### src/rtl/note_hit_judge_if.sv
// rtl/note_hit_judge_if.sv - note/pad inputs and judge result outputs of the hit judge
interface note_hit_judge_if #(
    parameter int SCORE_W = 10
);
    logic               note_valid;
    logic [3:0]         note;
    logic [3:0]         pads;
    logic               hit;
    logic               miss;
    logic [SCORE_W-1:0] score;
    logic [3:0]         streak;
    logic [3:0]         active;
    logic               full;

    modport master (
        output note_valid, note, pads,
        input  hit, miss, score, streak, active, full
    );

    modport slave (
        input  note_valid, note, pads,
        output hit, miss, score, streak, active, full
    );
endinterface

### src/rtl/note_hit_judge.sv
// rtl/note_hit_judge.sv - queues drum notes and judges pad presses against the oldest one
module note_hit_judge #(
    parameter int WINDOW  = 8,
    parameter int DEPTH   = 4,
    parameter int SCORE_W = 10
) (
    input  logic            clk,
    input  logic            reset,
    note_hit_judge_if.slave bus
);
    localparam int AW = $clog2(DEPTH);
    localparam int CW = $clog2(WINDOW + 1);
    localparam logic [SCORE_W-1:0] SCORE_MAX = '1;

    typedef enum logic [1:0] {
        IDLE,
        LOAD,
        ACTIVE
    } state_t;

    state_t        state, state_n;
    logic [3:0]    mem [DEPTH];
    logic [AW:0]   wr_ptr, rd_ptr;
    logic [3:0]    pads_q, rise, acc, acc_n, active_q, streak_q;
    logic [CW-1:0] win_cnt;
    logic [SCORE_W-1:0] score_q;
    logic          hit_q, miss_q;
    logic          empty, full, push, drop, pop;
    logic          judge_hit, judge_miss;

    assign empty = (wr_ptr == rd_ptr);
    assign full  = (wr_ptr[AW] != rd_ptr[AW]) && (wr_ptr[AW-1:0] == rd_ptr[AW-1:0]);
    assign push  = bus.note_valid && (bus.note != 4'b0000) && !full;
    assign drop  = bus.note_valid && (bus.note != 4'b0000) && full;
    assign rise  = bus.pads & ~pads_q;
    assign pop   = judge_hit || judge_miss;

    always_ff @(posedge clk) begin
        if (reset) begin
            state <= IDLE;
        end else begin
            state <= state_n;
        end
    end

    // Wrong pad beats a completed chord, which beats the window running out.
    always_comb begin
        state_n    = state;
        judge_hit  = 1'b0;
        judge_miss = 1'b0;
        acc_n      = acc | rise;
        case (state)
            IDLE: begin
                if (!empty) begin
                    state_n = LOAD;
                end
            end
            LOAD: begin
                state_n = ACTIVE;
            end
            ACTIVE: begin
                if ((acc_n & ~active_q) != 4'b0000) begin
                    judge_miss = 1'b1;
                end else if (acc_n == active_q) begin
                    judge_hit = 1'b1;
                end else if (win_cnt == CW'(1)) begin
                    judge_miss = 1'b1;
                end
                if (judge_hit || judge_miss) begin
                    state_n = IDLE;
                end
            end
            default: begin
                state_n = IDLE;
            end
        endcase
    end

    always_ff @(posedge clk) begin
        if (push) begin
            mem[wr_ptr[AW-1:0]] <= bus.note;
        end
    end

    always_ff @(posedge clk) begin
        if (reset) begin
            wr_ptr   <= '0;
            rd_ptr   <= '0;
            pads_q   <= 4'b1111;
            acc      <= 4'b0000;
            active_q <= 4'b0000;
            win_cnt  <= '0;
            hit_q    <= 1'b0;
            miss_q   <= 1'b0;
            score_q  <= '0;
            streak_q <= 4'd0;
        end else begin
            pads_q <= bus.pads;
            if (push) begin
                wr_ptr <= wr_ptr + (AW+1)'(1);
            end
            if (pop) begin
                rd_ptr <= rd_ptr + (AW+1)'(1);
            end
            if (state == LOAD) begin
                active_q <= mem[rd_ptr[AW-1:0]];
                acc      <= 4'b0000;
                win_cnt  <= CW'(WINDOW);
            end else if (state == ACTIVE) begin
                acc     <= acc_n;
                win_cnt <= win_cnt - CW'(1);
                if (pop) begin
                    active_q <= 4'b0000;
                end
            end
            hit_q  <= judge_hit;
            miss_q <= (judge_miss || drop) && !judge_hit;
            if (judge_hit && (score_q != SCORE_MAX)) begin
                score_q <= score_q + SCORE_W'(1);
            end
            // A drop in the same cycle as a hit still breaks the streak.
            if (judge_miss || drop) begin
                streak_q <= 4'd0;
            end else if (judge_hit && (streak_q != 4'd15)) begin
                streak_q <= streak_q + 4'd1;
            end
        end
    end

    assign bus.hit    = hit_q;
    assign bus.miss   = miss_q;
    assign bus.score  = score_q;
    assign bus.streak = streak_q;
    assign bus.active = active_q;
    assign bus.full   = full;
endmodule

### src/flat_wrapper.sv
// flat-port wrapper written by rule: the top's interface ports become plain ports
module note_hit_judge_flat 
#(
    parameter int WINDOW  = 8,
    parameter int DEPTH   = 4,
    parameter int SCORE_W = 10
)
  (clk, reset, bus_note_valid, bus_note, bus_pads, bus_hit, bus_miss, bus_score, bus_streak, bus_active, bus_full);
  note_hit_judge_if #(.SCORE_W(SCORE_W)) bus_i ();
  input  logic clk;
  input  logic reset;
  input wire logic [$bits(bus_i.note_valid)-1:0] bus_note_valid;
  input wire logic [$bits(bus_i.note)-1:0] bus_note;
  input wire logic [$bits(bus_i.pads)-1:0] bus_pads;
  output wire logic [$bits(bus_i.hit)-1:0] bus_hit;
  output wire logic [$bits(bus_i.miss)-1:0] bus_miss;
  output wire logic [$bits(bus_i.score)-1:0] bus_score;
  output wire logic [$bits(bus_i.streak)-1:0] bus_streak;
  output wire logic [$bits(bus_i.active)-1:0] bus_active;
  output wire logic [$bits(bus_i.full)-1:0] bus_full;
  assign bus_i.note_valid = bus_note_valid;
  assign bus_i.note = bus_note;
  assign bus_i.pads = bus_pads;
  assign bus_hit = bus_i.hit;
  assign bus_miss = bus_i.miss;
  assign bus_score = bus_i.score;
  assign bus_streak = bus_i.streak;
  assign bus_active = bus_i.active;
  assign bus_full = bus_i.full;
  note_hit_judge #(.WINDOW(WINDOW), .DEPTH(DEPTH), .SCORE_W(SCORE_W)) u_core (.clk(clk), .reset(reset), .bus(bus_i));
endmodule
### config.mk
export PLATFORM = asap7
export DESIGN_NAME = note_hit_judge_flat
export DESIGN_NICKNAME = d
export VERILOG_FILES = /design/src/rtl/note_hit_judge_if.sv /design/src/rtl/note_hit_judge.sv /design/src/flat_wrapper.sv
export SDC_FILE = /design/constraint.sdc
export NUM_CORES = 1
export LEC_CHECK = 0
export BUFFER_PORTS_ARGS = -buffer_cell BUFx2_ASAP7_75t_R
export CAP_MARGIN = 15
export CORE_MARGIN = 1.2
export CORE_UTILIZATION = 63
export CORNER = BC
export DETAILED_ROUTE_END_ITERATION = 7
export PLACE_DENSITY_LB_ADDON = 0.2
export SLEW_MARGIN = 20
export SYNTH_ARGS = -nofsm -noshare
export SYNTH_HDL_FRONTEND = slang
export SYNTH_SLANG_ARGS = --single-unit
### constraint.sdc
# times in ps, capacitances in fF
create_clock -name clk -period 350 [get_ports clk]
set_input_delay 17.5 -clock clk [delete_from_list [all_inputs] [get_ports clk]]
set_output_delay 17.5 -clock clk [all_outputs]
set_load 3 [all_outputs]
==> results of run 1 <==
-- cell usage after synthesis, types with 2 or more instances --
master / n
AOI211x1: 2
DFFHQNx1: 58
AOI21x1: 5
NAND2x1: 33
AO21x1: 16
NOR2x1: 13
OR3x1: 13
INVx1: 41
AND3x1: 20
AND2x2: 14
OAI21x1: 8
OR4x1: 13
OA211x2: 8
AO32x1: 4
BUFx2: 9
OA21x2: 30
XOR2x2: 4
XNOR2x2: 3
OR2x2: 9
BUFx6f: 3
-- worst min-delay path by stage --
stage                     start               end  slack (ps)  depth (start not counted)
floorplan           bus_pads[0]  u_core.pads_q[0]          23                          1
global placement    bus_pads[1]  u_core.pads_q[1]          36                          2
detailed placement  bus_pads[3]  u_core.pads_q[3]          37                          2
CTS                 bus_note[0]  u_core.mem[1][0]           3                          3
global route        bus_note[0]  u_core.mem[0][0]           1                          3
finish              bus_note[3]  u_core.mem[3][3]           4                          3
-- where the power goes --
group | internal, mW | switching (mW)
logic | 0.0761 | 0.0600
registers | 0.298 | 0.0278
clock network | 0.0699 | 0.0904
-- cell families (layout without fill, tap and decap cells) --
family,Yosys count,in the layout
flip-flops,58,58
AND/OR/NAND/NOR,123,123
buffers and inverters,55,101
XOR/XNOR,9,9
AO/OA/AOI/OAI,75,75
-- worst max-delay path: stages (launching register included) --
cell and delay [ps]:
DFFHQNx1 51, INVx1 16, AND2x2 26, AND5x2 31, NAND2x1 39, OR5x1 42, AOI21x1 10
-- area by class of cell --
type	count	area, um^2	share of cell area, %
Multi-Input combinational cell	207	21.11	45.84
Inverter	41	1.793	3.894
Tap cell	58	1.691	3.672
Clock inverter	1	0.07290	0.1583
Clock buffer	15	1.268	2.754
Sequential cell	58	16.91	36.72
Timing Repair Buffer	44	3.208	6.964
-- sequential cells by signal (all words and copies together), names as in the netlist, named ones only --
name               count
u_core.bus.miss        1
u_core.state           2
u_core.win_cnt         4
u_core.rd_ptr          3
u_core.bus.score      10
u_core.bus.active      4
u_core.bus.streak      4
u_core.mem            16
u_core.wr_ptr          3
u_core.pads_q          4
u_core.bus.hit         1
u_core.acc             4
-- per-stage QoR --
step | std cells | setup WS [ps] | instance area (um^2)
2_1_floorplan | 320 | 143.0 | 41.12
3_3_place_gp | 395 | 129.6 | 43.77
3_5_place_dp | 395 | 127.3 | 43.77
4_1_cts | 424 | 124.1 | 46.06
5_1_grt | 424 | 116.1 | 46.06
6_report | 424 | 121.3 | 46.06
-- layer usage --
layer  GRT usage (%)  vias to the layer above
M4             2.375                       21
M6                 0                        0
M7                 0                        -
M5             2.842                        0
M3             15.66                      110
M2             17.45                     1454
M1                 -                     1158
-- repair_timing --
action | in CTS | in global routing
hold endpoints to repair | 23 | 0
endpoints found under the setup margin | 0 | 0
setup buffers | 0 | 0
hold buffers | 13 | 0
==> results.json, run 1 <==
{
  "outcome": "complete, no violations",
  "synth_cell_types": 34,
  "path_clk_slew_ps": 22,
  "period_minus_slack_ps": 228.7,
  "grt_overflow": 0,
  "place_congestion": 0.5658,
  "endpoint": "u_core.bus.score[2]",
  "synth_area_um2": 41.12,
  "dp_hpwl_um": 497.1,
  "async_flop_share_pct": 0,
  "yosys.area_share.adder_pct": 0,
  "row_count": 29,
  "ioPinCount": 32,
  "nNetsFinal": 372,
  "relSlewSlack_pct": 64.33,
  "die_width_um": 10.48,
  "grt_setup_unrepaired": "false",
  "ys_seq_area_share_pct": 41.13,
  "synth_comb_area_leader": "simple AND/OR/NAND/NOR gates",
  "final_common_cell": "DFFHQNx1",
  "tns_ps": 0,
  "dieHeight_um": 10.48,
  "reg2reg_depth": 6,
  "numCtsBuffers": 9,
  "dr.max_layer_used": "M5",
  "final_util_pct": 73.60,
  "grt_pass1_vias": 2630,
  "p_leak_nw": 28.41,
  "rr_startpoint": "u_core.state[1]",
  "cp.required_ps": 382,
  "ys_ff_latch": 58,
  "hold_class": "in2reg",
  "synth_nets": 331,
  "synth-simple-area-share_pct": 28.05,
  "drc_errors": 0,
  "r2r-end": "u_core.bus.score[2]",
  "wl_per_cell_um": 1.571,
  "cap_violations": 0,
  "ys_top_cells_by_area": "DFFHQNx1 (41%), OA21x2 (7.4%), NAND2x1 (7.0%), INVx1 (4.4%), AND3x1 (4.3%)",
  "tightest_slew_ps": 114.1,
  "die_area_um2": 109.8,
  "crit_type": "reg2reg",
  "clock_latency_ps": 44,
  "synth_compound_area_share_pct": 19.72,
  "wl_m2_um": 277,
  "worstSetupStartpointType": "flip-flop",
  "hold_viol_final": 0,
  "synth_ff_type": "DFFHQNx1",
  "wirelength_um": 666,
  "hold_ws_ps": 4.307,
  "drt_iter0_drc": 52,
  "diodes": 0,
  "ir_drop_mv": 3.399,
  "path_max_fanout": 17,
  "grt_pass1_wl_um": 1142,
  "cts_resized": 0,
  "synth.avg_cell_area_um2": 0.1285,
  "htree_levels": 3,
  "setup-violations-final": 0,
  "synth_top_area_share_pct": 41.13,
  "synth_cells": 320,
  "wl_m4_um": 41,
  "n_fill_cell": 347,
  "port_buffers": 31,
  "vias_per_cell": 6.469,
  "rrSetupSlack_ps": 121,
  "skew_ps": 3.401,
  "final_cell_mix": "DFFHQNx1 (58), BUFx2 (55), INVx1 (41)",
  "core_um2": 62.58,
  "cts_sinks": 58,
  "vias": 2743,
  "wl_m3_um": 328,
  "detail-route-antenna-nets": 0,
  "period_share_pct": 65.34,
  "grt_max_degree": 22,
  "layout-drive-gt1-share_pct": 36.61,
  "powerDensity_nw_per_um2": 13510,
  "crit_path_start": "u_core.state[1]",
  "yosys_warnings": 1,
  "synth_area_leader_cell": "DFFHQNx1",
  "grtUsageTotal_pct": 7.870,
  "finalPower_mw": 0.6222,
  "start_util_pct": 65.70,
  "firstDrtPassIters": 3,
  "cp-end-kind": "flip-flop",
  "worstPathArrival_ps": 261,
  "syn2layout_area_growth_pct": 12.02,
  "cts_root_buf": "BUFx2",
  "clockBufferDepth": 2,
  "synthXorXnorAreaFrac_pct": 3.582,
  "fmax_mhz": 4373,
  "cts_tree": "done",
  "drv_slew": 0
}
Note: power is estimated with default switching activity, not from simulation.
==> run 2, diff against run 1 <==
CORE_UTILIZATION = 53   (was 63)
clock period = 200 ps   (was 350 ps; I/O delays follow)
==> run 2 against run 1 <==
Effect of this change:
- global-route usage is 0.74 points lower
- total power is 96% higher
- flip-flop and latch count stayed put
- register-to-register slack worse by 120 ps
==> results.json, run 2 (synthesized netlist as in run 1, its figures left out) <==
{
  "fin_area_um2": 49.67,
  "detail-route-antenna-nets": 0,
  "setup-violations-final": 0,
  "vias": 2907,
  "start_util_pct": 54.40,
  "powerDensity_nw_per_um2": 24560,
  "core_um2": 75.58,
  "layout-drive-gt1-share_pct": 42.53,
  "diodes": 0,
  "period_minus_slack_ps": 197.7,
  "path_max_fanout": 4,
  "drt_iter0_drc": 44,
  "tightest_slew_ps": 60.86,
  "grt_overflow": 0,
  "place_congestion": 0.5152,
  "grt_pass1_wl_um": 1176,
  "rrSetupSlack_ps": 2,
  "clock_latency_ps": 44,
  "drc_errors": 0,
  "cap_violations": 0,
  "min_to": "u_core.bus.score[9]",
  "grt_pass1_vias": 2617,
  "path_clk_slew_ps": 24,
  "r2r-end": "u_core.bus.score[2]",
  "die_width_um": 11.21,
  "reg2reg_depth": 6,
  "ir_drop_mv": 5.811,
  "drv_slew": 0,
  "die_area_um2": 125.6,
  "fmax_mhz": 5059,
  "worstPathArrival_ps": 234,
  "cts_tree": "done",
  "dpl_cell_area_um2": 45.84,
  "worstSetupStartpointType": "flip-flop",
  "period_share_pct": 98.84,
  "crit_type": "reg2reg",
  "grtUsageTotal_pct": 7.134,
  "hp-start": "reset",
  "wl_per_cell_um": 1.549,
  "dieHeight_um": 11.21,
  "clockBufferDepth": 2,
  "hold_viol_final": 0,
  "cp-end-kind": "flip-flop",
  "row_count": 32,
  "rr_startpoint": "u_core.bus.score[0]",
  "htree_levels": 3,
  "place_ws_ps": 2.707,
  "grt_max_degree": 19,
  "numCtsBuffers": 9,
  "hold_ws_ps": 3.506,
  "vias_per_cell": 6.333,
  "syn2layout_area_growth_pct": 20.81,
  "firstDrtPassIters": 4,
  "final_cell_mix": "BUFx2 (59), DFFHQNx1 (58), INVx1 (39)",
  "wirelength_um": 711,
  "cts_sinks": 58,
  "dp_hpwl_um": 519.5,
  "largest_reg_flops": 16,
  "cts_root_buf": "BUFx2",
  "dp.cells": 421,
  "port_buffers": 31,
  "relSlewSlack_pct": 80.98,
  "cp.required_ps": 237,
  "instances_no_fill": 459,
  "ioPinCount": 32,
  "skew_ps": 4.129,
  "p_leak_nw": 32.97,
  "outcome": "complete, no violations",
  "nNetsFinal": 402,
  "hold_class": "in2reg",
  "setup_slack_ps": 2.322,
  "final_common_cell": "BUFx2",
  "grt_setup_unrepaired": "true",
  "hold_path_depth": 4
}
-- run 2: cell types whose count changed in the layout (fill, tap and decap cells not counted), moves of 2 or more --
cell    delta
INVx2      +2
BUFx24     +2
INVx1      -2
BUFx4f     -2
BUFx3     +23
BUFx2      +4
-- run 2: worst max path at each step --
stage	from	to	slack, ps	cells after the start
2_1_floorplan	u_core.rd_ptr[0]	u_core.wr_ptr[2]	-4	8
3_3_place_gp	u_core.bus.score[0]	u_core.bus.score[2]	4	6
3_5_place_dp	u_core.bus.score[0]	u_core.bus.score[1]	3	6
4_1_cts	u_core.bus.score[0]	u_core.bus.score[2]	2	6
5_1_grt	u_core.bus.score[0]	u_core.bus.score[2]	-4	6
6_report	u_core.bus.score[0]	u_core.bus.score[2]	2	6
-- run 2: timing repair --
item	4_1_cts	5_1_grt
hold buffers	19	0
endpoints found under the hold margin	29	0
setup buffers	0	4
setup endpoints to repair	0	5
resized for setup	0	2
-- run 2: where the power goes --
group | leakage, nW | internal (mW) | switching, mW
combinational | 22.3 | 0.149 | 0.116
sequential | 9.09 | 0.521 | 0.0436
clock | 1.58 | 0.221 | 0.169
-- run 2: routing by layer --
layer  wire [um]  track usage, %
M7             0               0
M6             0               0
M5            17           2.075
M4            55           2.422
M3           328           13.22
M2           310           17.13
-- run 2: cell type report --
cell class              instances  area, um^2
flip-flops and latches         58       16.91
clock inverters                 2      0.1458
multi-input cells             207       21.36
repair buffers                 74       5.803
inverters                      41       1.823
fillers                       404       25.91
well taps                      64       1.866
clock buffers                  13       1.764
-- run 2: metrics by stage --
stage	utilization (%)	TNS, ps	power [mW]
floorplan	-	-32.94	0.7931
global placement	60.65	0	0.8304
detailed placement	60.65	0	0.8325
CTS	65.01	0	1.217
global route	65.72	-4.066	1.253
finish	65.72	0	1.220
-- run 2: worst max-delay path: stages, from the launching register on --
cell,delay (ps)
DFFHQNx1,47
OR4x1,32
OR4x2,37
OR3x1,26
AND4x2,20
AO21x1,18
AOI21x1,8
